<file path="src/rtl/bmf_basis_decoder.sv">
`default_nettype none
// +----------------------------------------------------------------------------+
// | bmf_basis_decoder: rebuilds M-bit words from K-bit latent codes using a    |
// | run-time basis H. Define BMF_GF2_EN for XOR (GF(2)) row combination.       |
// | Revision: 1.0                                                              |
// +----------------------------------------------------------------------------+
module bmf_basis_decoder #(
  parameter int K  = 3,
  parameter int M  = 4,
  parameter int CW = 16,
  localparam int RW = (K > 1) ? $clog2(K) : 1
) (
  input  logic          clk,
  input  logic          rst_n,
  input  logic          cfg_we,
  input  logic [RW-1:0] cfg_row,
  input  logic [M-1:0]  cfg_data,
  input  logic          cfg_commit,
  input  logic          cfg_reopen,
  output logic          cfg_err,
  input  logic          in_valid,
  output logic          in_ready,
  input  logic [K-1:0]  in_code,
  output logic          out_valid,
  input  logic          out_ready,
  output logic [M-1:0]  out_data,
  output logic [CW-1:0] out_count,
  output logic [1:0]    state_o
);

  typedef enum logic [1:0] {
    ST_CFG   = 2'd0,
    ST_RUN   = 2'd1,
    ST_DRAIN = 2'd2
  } state_t;

  // One extra bit so K itself is representable for the row-range test.
  localparam logic [RW:0] K_LIM = (RW + 1)'(K);

  state_t        state_q, state_d;
  logic [M-1:0]  h_q [K];
  logic [M-1:0]  h_d [K];
  logic [M-1:0]  p_q [K];
  logic [M-1:0]  p_d [K];
  logic          s1_valid_q, s1_valid_d;
  logic          s2_valid_q, s2_valid_d;
  logic [M-1:0]  out_data_q, out_data_d;
  logic [CW-1:0] count_q, count_d;
  logic          cfg_err_q, cfg_err_d;

  logic          s2_free;
  logic          accept;
  logic          deliver;
  logic          cfg_wr_ok;
  logic [M-1:0]  combined;

  assign s2_free   = !s2_valid_q || out_ready;
  assign in_ready  = (state_q == ST_RUN) && (!s1_valid_q || s2_free);
  assign accept    = in_valid && in_ready;
  assign deliver   = s2_valid_q && out_ready;
  assign cfg_wr_ok = cfg_we && (state_q == ST_CFG) && ({1'b0, cfg_row} < K_LIM);

  always_comb begin
    combined = '0;
    for (int r = 0; r < K; r++) begin
`ifdef BMF_GF2_EN
      combined = combined ^ p_q[r];
`else
      combined = combined | p_q[r];
`endif
    end
  end

  always_comb begin
    state_d    = state_q;
    h_d        = h_q;
    p_d        = p_q;
    s1_valid_d = accept || (s1_valid_q && !s2_free);
    s2_valid_d = s2_free ? s1_valid_q : s2_valid_q;
    out_data_d = out_data_q;
    count_d    = count_q;
    cfg_err_d  = cfg_err_q;

    if (cfg_we && !cfg_wr_ok) cfg_err_d = 1'b1;
    if (cfg_wr_ok) h_d[cfg_row] = cfg_data;

    if (accept) begin
      for (int r = 0; r < K; r++) p_d[r] = h_q[r] & {M{in_code[r]}};
    end

    // out_data only changes when a new word moves in, so it holds under back-pressure.
    if (s1_valid_q && s2_free) out_data_d = combined;

    if (deliver && (count_q != '1)) count_d = count_q + CW'(1);

    case (state_q)
      ST_CFG: begin
        if (cfg_commit) begin
          state_d = ST_RUN;
          count_d = '0;
        end
      end
      ST_RUN: begin
        if (cfg_reopen) state_d = ST_DRAIN;
      end
      ST_DRAIN: begin
        if (!s1_valid_q && !s2_valid_q) state_d = ST_CFG;
      end
      default: state_d = ST_CFG;
    endcase
  end

  always_ff @(posedge clk or negedge rst_n) begin
    if (!rst_n) begin
      state_q    <= ST_CFG;
      h_q        <= '{default: '0};
      p_q        <= '{default: '0};
      s1_valid_q <= 1'b0;
      s2_valid_q <= 1'b0;
      out_data_q <= '0;
      count_q    <= '0;
      cfg_err_q  <= 1'b0;
    end else begin
      state_q    <= state_d;
      h_q        <= h_d;
      p_q        <= p_d;
      s1_valid_q <= s1_valid_d;
      s2_valid_q <= s2_valid_d;
      out_data_q <= out_data_d;
      count_q    <= count_d;
      cfg_err_q  <= cfg_err_d;
    end
  end

  assign out_valid = s2_valid_q;
  assign out_data  = out_data_q;
  assign out_count = count_q;
  assign cfg_err   = cfg_err_q;
  assign state_o   = state_q;

endmodule
`default_nettype wire

</file>
<file path="config.mk">
export PLATFORM = ihp-sg13g2
export DESIGN_NAME = bmf_basis_decoder
export DESIGN_NICKNAME = d
export VERILOG_FILES = /design/src/rtl/bmf_basis_decoder.sv
export SDC_FILE = /design/constraint.sdc
export NUM_CORES = 1
export LEC_CHECK = 0
export BUFFER_PORTS_ARGS = -buffer_cell sg13g2_buf_1
export CAP_MARGIN = 30
export CELL_PAD_IN_SITES_DETAIL_PLACEMENT = 0
export CELL_PAD_IN_SITES_GLOBAL_PLACEMENT = 1
export CORE_MARGIN = 25
export CORE_UTILIZATION = 30
export DETAILED_ROUTE_END_ITERATION = 6
export PLACE_DENSITY_LB_ADDON = 0.25
export SLEW_MARGIN = 5
export SYNTH_ARGS = -nofsm -noshare
export SYNTH_HDL_FRONTEND = slang
export SYNTH_SLANG_ARGS = --single-unit
</file>
<file path="constraint.sdc">
create_clock -name clk -period 1.4 [get_ports clk]
set_input_delay 0.07 -clock clk [delete_from_list [all_inputs] [get_ports clk]]
set_output_delay 0.07 -clock clk [all_outputs]
set_load 0.05 [all_outputs]
</file>
* Word level (Yosys, flattened, before mapping)
Cells that the tools add are included.
** Word-level totals
- Register bits :: 49
- Output and inout port bits :: 25
- Word-level logic and storage cells :: 58
** Operators by class
- $add $sub $neg :: 1
- $lt $le $gt $ge :: 3
- Equality and inequality tests :: 6
- Multiplexer cells :: 10
- Bitwise logic cells :: 6
- Reductions and logical operators :: 20
** Operator list (number)
- 2-to-1 mux 16 bit :: 3
- adder 16 x 1 -> 16 bit (second input constant) :: 1
- != test 16 bit (second input constant) :: 1
- bitwise AND 4 bit :: 3
- bitwise mux 12 bit :: 1
- logical AND 1 bit :: 11
- demux 4 bit (select 2 bit) :: 1
- bitwise OR 4 bit :: 2
- 2-to-1 mux 2 bit :: 3
- != test 2 bit (second input constant) :: 3
- one-hot mux 2 bit (3 select lines) :: 1
- logical NOT 1 bit :: 4
- 2-to-1 mux 4 bit :: 1
- greater-or-equal comparator 3 bit (second input constant) :: 1
- logical OR 1 bit :: 3
- < comparator 3 x 1 -> 1 bit (second input constant) :: 1
- inverter 2 -> 3 bit :: 1
- AND reduction 3 bit :: 1
- equality test 2 x 1 -> 1 bit (second input constant) :: 1
- equality test 2 bit (second input constant) :: 1
- logical NOT 2 bit :: 1
- < comparator 2 bit (second input constant) :: 1

* Depth between registers and ports, before layout
Gate-level depths: netlist of run 1.
- Depth in word-level cells :: 6
- Gate-level depth with buffers :: 6

* Worst setup path before layout of run 1
Ideal clock, no wire load.
- Path kind :: flip-flop to flip-flop
- From :: register count_q[8], in the netlist out_count[8]
- To :: register count_q[1], in the netlist out_count[1]
- Arrival :: 1.065 ns
- Data required time :: 1.261 ns
- Path slack :: 0.196 ns
- Cell stages (with the launch flop) :: 6
- Buffers on the path :: 1
- Period minus slack after synthesis :: 1.204 ns
- Path through :: dfrbpq_1 > nand4_1 > buf_4 > nor3_2 > nand3_1 > a221oi_1
** On the way
- Cells in the longest elaborated chain, start to end :: 5
** Ends and longest elaborated chain
- from (decl) :: RTL line 48 : logic [CW-1:0] count_q, count_d;
- from (signal assigned) :: RTL line 130 : count_q <= count_d;
- != test 16 bit * :: RTL line 94 : if (deliver && (count_q != '1)) count_d = count_q + CW'(1);
- logical AND 1 bit * :: RTL line 94
- 2-to-1 mux 16 bit * :: RTL line 94
- 2-to-1 mux 16 bit :: RTL line 98 : if (cfg_commit) begin
- 2-to-1 mux 16 bit * :: RTL line 96 : case (state_q)
- net count_d[1] :: RTL line 48
The timed path passes the listed nets; every way through them passes the cells marked *.
A chain may end at the register's enable or synchronous reset.

* Worst setup path after layout of run 1
- From :: register count_q[8], in the netlist out_count[8]
- To :: register count_q[14], in the netlist out_count[14]
** On the way
- Cells in the longest elaborated chain, start to end :: 5
** Ends and longest elaborated chain (RTL line)
- branches (longest 2 deep; another with adder 16 x 1 -> 16 bit)
- 2-to-1 mux 16 bit * :: 94
- 2-to-1 mux 16 bit :: 98
- 2-to-1 mux 16 bit * :: 96
- net count_d[14] :: 48
Mark *: on every way through the listed nets, which the timed path passes.

==> reports/qor.txt, run 1 <==
Initial Util: 31.0%
relative max-transition margin: 88.9%
first-pass GRT wire length: 13200 um
GPL Wtd Cong: 0.481
area of the multi-input gates: 1550 sq um
Metal3 wire len: 3900 um
FF+latch area: 2400 sq um
width of the die: 166 um
full die area: 27700 sq um
Tapcells: 0
Longest Clk Path Bufs: 2
Final period util: 86.2%
height of the die: 166 um
slowest cell on the critical path: nor4_1
Yosys top cell area share: 59.0%
Yosys reg bits: 49
vias post-DR: 1818
R2R Path Start: out_count[8]
std cell rows: 30
sequential fraction of the synthesis area: 59.0%
Max-Cap Viols: 0
CP Capture Type: flip-flop
Clock Skew: 0.00836 ns
Synth-to-Final Area Change: 15.6%
Slew @ Worst Pin: 0.278 ns
startpoint types: flip-flop
Num CTS Buffers: 9
Netlist Area Pre-Place: 4070 sq um
Worst Path Arrival: 1.31 ns
core footprint: 13100 sq um
cell taking the most area after synthesis: dfrbpq_1
remaining global-route overflow: 0
Metal2 wire length: 4140 um
Ys Warns: 1
DRC Markers: 0
RSZ-0062 raised after global routing: no
Syn Nets: 231
Reg2Reg Depth: 5
CP cell instances: nand4_1 -> buf_1 -> nor4_1 -> nor2b_1 -> a221oi_1
worst-skew pair later-pin latency: 0.24 ns
Via density: 6.18
Post-Syn Instances: 215
clk sinks: 49
layout cell share with drive strength beyond 1: 6.46%
worst setup path start: out_count[8]
r2r setup slk: 0.19 ns
final antenna-violating net count: 0
I/O Pins: 41
Avg Inst Size Synth: 18.9 sq um
min-delay worst type: in -> reg
DR pass1 iterations: 4
Overall Power: 4.18 mW
outcome: finished, final reports clean
Routed Metal4 length: 129 um
Max VDD drop: 13000 uV
Cells after DPL: 271
DRC violation total after the first TritonRoute iteration: 138
clock period minus final worst setup slack: 1.21 ns
routed len/inst: 27.8 um
CTS root buffer: buf_4
number of global-route vias before repair: 1953
final cell count without fillers: 294
Fmax: 829 MHz
DRT Wirelength: 8170 um
Post-DP HPWL: 6230 um
crit-path max cell delay: 0.28 ns
synth top area cells: dfrbpq_1 59%, mux2_1 5.8%, nand2_1 5.7%
CP Max Fanout: 8
largest net degree at the start of global routing: 9
Buffers on Ports: 40
Data required, critical path: 1.51 ns
worst hold slack: 0.0445 ns
n_diodes: 0
power per cell area: 888 nW/um^2
setup TNS: 0 ns
TritonCTS clock tree: built
initial antenna violation count: 0
max-fanout violation count: 0
clk slew on worst S/H paths: 0.06 ns
crit path kind: reg -> reg
Setup crit end: out_count[14]
Synth cell types: 26
htree depth: 3
Final nets: 305
leakage: 538 nW
endpoints failing hold: 0
Slew Limit Fails: 0
GRT Resource Usage Total: 4.23%
Fillers: 872
Final setup viols: 0
R2R Path End: out_count[14]
[final cells by class]
cell class	count	share of cell area [%]
flip-flops and latches	49	51.1
clock buffers	9	2.78
clock inverters	7	0.810
repair buffers	71	11.6
multi-input cells	151	33.0
inverters	7	0.810
[how the worst min path moves through the flow]
stage	depth (start not counted)	slack [ns]	from	endpoint
detailed placement	3	0.25	cfg_reopen	state_o[1]
floorplan	1	0.15	cfg_commit	out_count[11]
CTS	2	0.03	cfg_data[2]	h_q[10]
global route	2	0.01	cfg_data[2]	h_q[6]
finish	2	0.04	cfg_data[2]	h_q[10]
global placement	3	0.25	cfg_reopen	state_o[1]
[cell usage in the layout, fill, tap and decap left out, types with 5 or more instances in the layout]
cell type,Yosys,layout
buf_4,3,9
nand2_1,32,32
mux2_1,13,13
nor3_1,5,5
nand3b_1,6,6
dfrbpq_1,49,49
nor2_1,8,8
inv_1,7,14
a21oi_1,17,17
nand3_1,6,6
nand4_1,8,8
buf_1,5,67
nor4_1,5,5
o21ai_1,24,24
[registers in the layout (all words and copies together) (netlist names)]
name        flops
out_data        4
s1_valid_q      1
out_valid       1
out_count      16
cfg_err         1
state_o         2
h_q            12
p_q            12
[per-stage QoR]
step / instance area (sq um) / utilization, % / worst slack, ns
after floorplan: 4070 / - / 0.196
after global placement: 4470 / 34.1 / 0.222
after detailed placement: 4470 / 34.1 / 0.196
after CTS: 4660 / 35.5 / 0.141
after global routing: 4700 / 35.8 / 0.000709
final: 4700 / 35.8 / 0.194
[metal layers]
layer / track usage (%) / part of all wire [%] / vias up
Metal3: 6.84 / 48 / 29
Metal2: 10.5 / 51 / 827
Metal1: - / - / 962
Metal5: 0 / 0 / -
Metal4: 0 / 1.6 / 0
[what timing repair did]
item,CTS,global route
hold buffers,1,0
setup endpoints to repair,0,2
gates resized for setup,0,0
endpoints found under the hold margin,1,0
setup buffers,0,6
[cells in the mapped netlist]
cell type,instances
nor4_1,5
nand4_1,8
a21oi_1,17
nor2_1,8
and3_1,2
mux2_1,13
nand3_1,6
nor2_2,1
nand3b_1,6
and2_1,4
and4_1,2
a221oi_1,4
nor3_2,1
buf_4,3
a21o_1,1
inv_1,7
or3_2,3
or4_2,1
nand2b_1,3
dfrbpq_1,49
nand2_1,32
nor3_1,5
nor2b_1,4
buf_1,5
nor4_2,1
o21ai_1,24
[cells by family after synthesis]
family	count (synthesis)	share of synthesized area, %
simple gates	92	21.4
flops	49	59.0
compound gates	46	10.9
buf+inv	15	2.90
mux	13	5.80
[worst max-delay path: cells and delay by family (launching register included)]
family                 cells  cell delay [ns]
buffers and inverters      1             0.18
AO/OA/AOI/OAI              1             0.07
flip-flops                 1             0.24
AND/OR/NAND/NOR            3             0.57
[where the power goes]
part           internal (mW)  switching, mW
combinational          0.300          0.572
sequential              2.55          0.175
clock                  0.252          0.327
Note: power is estimated with default switching activity, not from simulation.
==> run 2, diff against run 1 <==
Settings changed: CAP_MARGIN 30 to default.
Clock period 1.4 ns to 1.26 ns, I/O delays scaled along.
==> run 2 against run 1 <==
Combinational power up 10%. Total power up 11%. Sequential cell count unchanged. First-iteration DRC count down 42%. Largest power group unchanged. Sequential power up 12%. Largest cell class unchanged. Critical endpoint is now out_count[12]. Clock-buffer cell count unchanged.
==> reports/qor.txt, run 2 (same netlist as run 1, synthesis figures left out) <==
dpl cell area: 4540 sq um (+1.4%)
Worst Path Arrival: 1.27 ns (-0.04 ns)
TritonCTS clock tree: built
I/O Pins: 41 (unchanged)
Num CTS Buffers: 9 (unchanged)
full die area: 27700 sq um (unchanged)
Data required, critical path: 1.38 ns (-0.13 ns)
Metal3 wire len: 3710 um (-4.8%)
CP top delay family: simple AND/OR/NAND/NOR gates
CTS root buffer: buf_4
setup TNS: 0 ns (unchanged)
crit-path max cell delay: 0.26 ns (-0.02 ns)
Routed Metal4 length: 60 um (-53%)
Longest Clk Path Bufs: 2 (unchanged)
initial antenna violation count: 0 (unchanged)
routed len/inst: 25.7 um (-7.4%)
startpoint types: flip-flop
worst setup path start: out_count[3]
R2R Path Start: out_count[3]
CP cell instances: nand3_1 -> nor4_2 -> mux2_1 -> nor2b_1
number of global-route vias before repair: 1871 (-4.2%)
flip-flop count of the largest register after layout: 16 (unchanged)
leakage: 537 nW (-0.30%)
core footprint: 13100 sq um (unchanged)
clk sinks: 49 (unchanged)
crit path kind: reg -> reg
Via density: 5.89 (-4.7%)
DRT Wirelength: 7630 um (-6.5%)
Placement Setup Slack: 0.110 ns (-0.0863 ns)
Slew Limit Fails: 0 (unchanged)
Post-DP HPWL: 6040 um (-3.1%)
GRT Resource Usage Total: 3.83% (-0.40 points)
r2r setup slk: 0.11 ns (-0.08 ns)
CP bufs+invs: 0 (-1)
Initial Util: 31.0% (unchanged)
largest net degree at the start of global routing: 9 (unchanged)
DR pass1 iterations: 4 (unchanged)
Metal2 wire length: 3870 um (-6.6%)
Buffers on Ports: 40 (unchanged)
Final setup viols: 0 (unchanged)
Sw Ratio: 25.0% (-0.68 points)
Tapcells: 0 (unchanged)
Final nets: 308 (+0.98%)
DRC Markers: 0 (unchanged)
htree depth: 3 (unchanged)
slowest cell on the critical path: nand3_1
height of the die: 166 um (unchanged)
remaining global-route overflow: 0 (unchanged)
min-delay worst type: in -> reg
Clock Power Share: 13.4% (-0.5 points)
Max VDD drop: 8590 uV (-34%)
Reg2Reg Depth: 4 (-1)
layout cell share with drive strength beyond 1: 8.75% (+2.3 points)
max-fanout violation count: 0 (unchanged)
Overall Power: 4.62 mW (+11%)
worst setup margin: 0.112 ns (-0.0813 ns)
Slew @ Worst Pin: 0.255 ns (-0.0238 ns)
Final period util: 91.1% (+4.9 points)
hold depth: 3 (+1)
clk slew on worst S/H paths: 0.05 ns (about the same)
std cell rows: 30 (unchanged)
final antenna-violating net count: 0 (unchanged)
Pint: 3.46 mW (+12%)
sequential power share: 65.8% (+0.6 points)
outcome: finished, final reports clean
most common cell after layout, fill and taps aside: buf_1
RSZ-0062 raised after global routing: no
R2R Path End: out_count[12]
n_diodes: 0 (unchanged)
width of the die: 166 um (unchanged)
area of the multi-input gates: 1560 sq um (+0.70%)
worst-skew pair later-pin latency: 0.23 ns (about the same)
FF+latch area: 2400 sq um (unchanged)
CP Max Fanout: 6 (-2)
fin util: 36.3% (+0.48 points)
Max-Cap Viols: 0 (unchanged)
clock period minus final worst setup slack: 1.15 ns (-0.0587 ns)
relative max-transition margin: 89.8% (+0.95 points)
Net Switching: 1.16 mW (+7.7%)
first-pass GRT wire length: 12000 um (-9.4%)
Setup crit end: out_count[12]
most frequent cells in the layout: 64 x buf_1, 49 x dfrbpq_1, 32 x nand2_1
Fmax: 871 MHz (+5.1%)
Clock Skew: 0.00460 ns (-0.00376 ns)
vias post-DR: 1750 (-3.7%)
Critical Path Stages: 4 (-1)
GPL Wtd Cong: 0.481 (about the same)
endpoints failing hold: 0 (unchanged)
CP Capture Type: flip-flop
power per cell area: 969 nW/um^2 (+9.1%)
DRC violation total after the first TritonRoute iteration: 80 (-42%)
post-route cell area: 4760 sq um (+1.4%)
Synth-to-Final Area Change: 17.1%
Fillers: 856 (-1.8%)
Comb pwr share: 20.8% (about the same)
[run 2: layout make-up]
| type | count | share of cell area (%) |
|---|---|---|
| clock buffer | 9 | 2.74 |
| clock inverter | 7 | 0.800 |
| inverter | 7 | 0.800 |
| multi-input combinational | 151 | 32.7 |
| sequential | 49 | 50.4 |
| timing repair buffer | 74 | 12.5 |
[run 2: routing by layer]
metal   share of wire, %  GRT usage, %
Metal5                 0             0
Metal4              0.79             0
Metal3                49          6.66
Metal2                51          8.88
[run 2: through the flow]
step,std cells,hold WS (ns)
2_1_floorplan,215,0.144
3_3_place_gp,276,0.245
3_5_place_dp,276,0.247
4_1_cts,293,0.0291
5_1_grt,297,0.0258
6_report,297,0.0430
[run 2: worst min-delay path by stage]
stage	start	endpoint	slack (ns)
final	in_code[0]	p_q[11]	0.04
after global routing	cfg_data[3]	h_q[3]	0.03
after CTS	in_code[0]	p_q[11]	0.03
after detailed placement	cfg_reopen	state_o[1]	0.25
after global placement	cfg_reopen	state_o[1]	0.24
after floorplan	cfg_commit	out_count[11]	0.14
[run 2: power groups by stage]
stage / logic, mW / registers, mW / clock network (mW)
final: 0.962 / 3.04 / 0.619
after floorplan: 0.467 / 3.24 / 0
after global placement: 0.970 / 3.08 / 0
after global routing: 1.08 / 3.08 / 0.691
after detailed placement: 0.976 / 3.08 / 0
after CTS: 0.979 / 3.04 / 0.642
[run 2: repair_timing]
action / in CTS / in global routing
setup buffers: 0 / 4
endpoints found under the hold margin: 1 / 0
resized for setup: 0 / 2
hold buffers: 1 / 0
endpoints found under the setup margin: 0 / 3
[run 2: worst reg2reg max path, stage by stage (launching register included)]
cell and delay, ns:
dfrbpq_1 0.24, nand3_1 0.26, nor4_2 0.26, mux2_1 0.21, nor2b_1 0.07
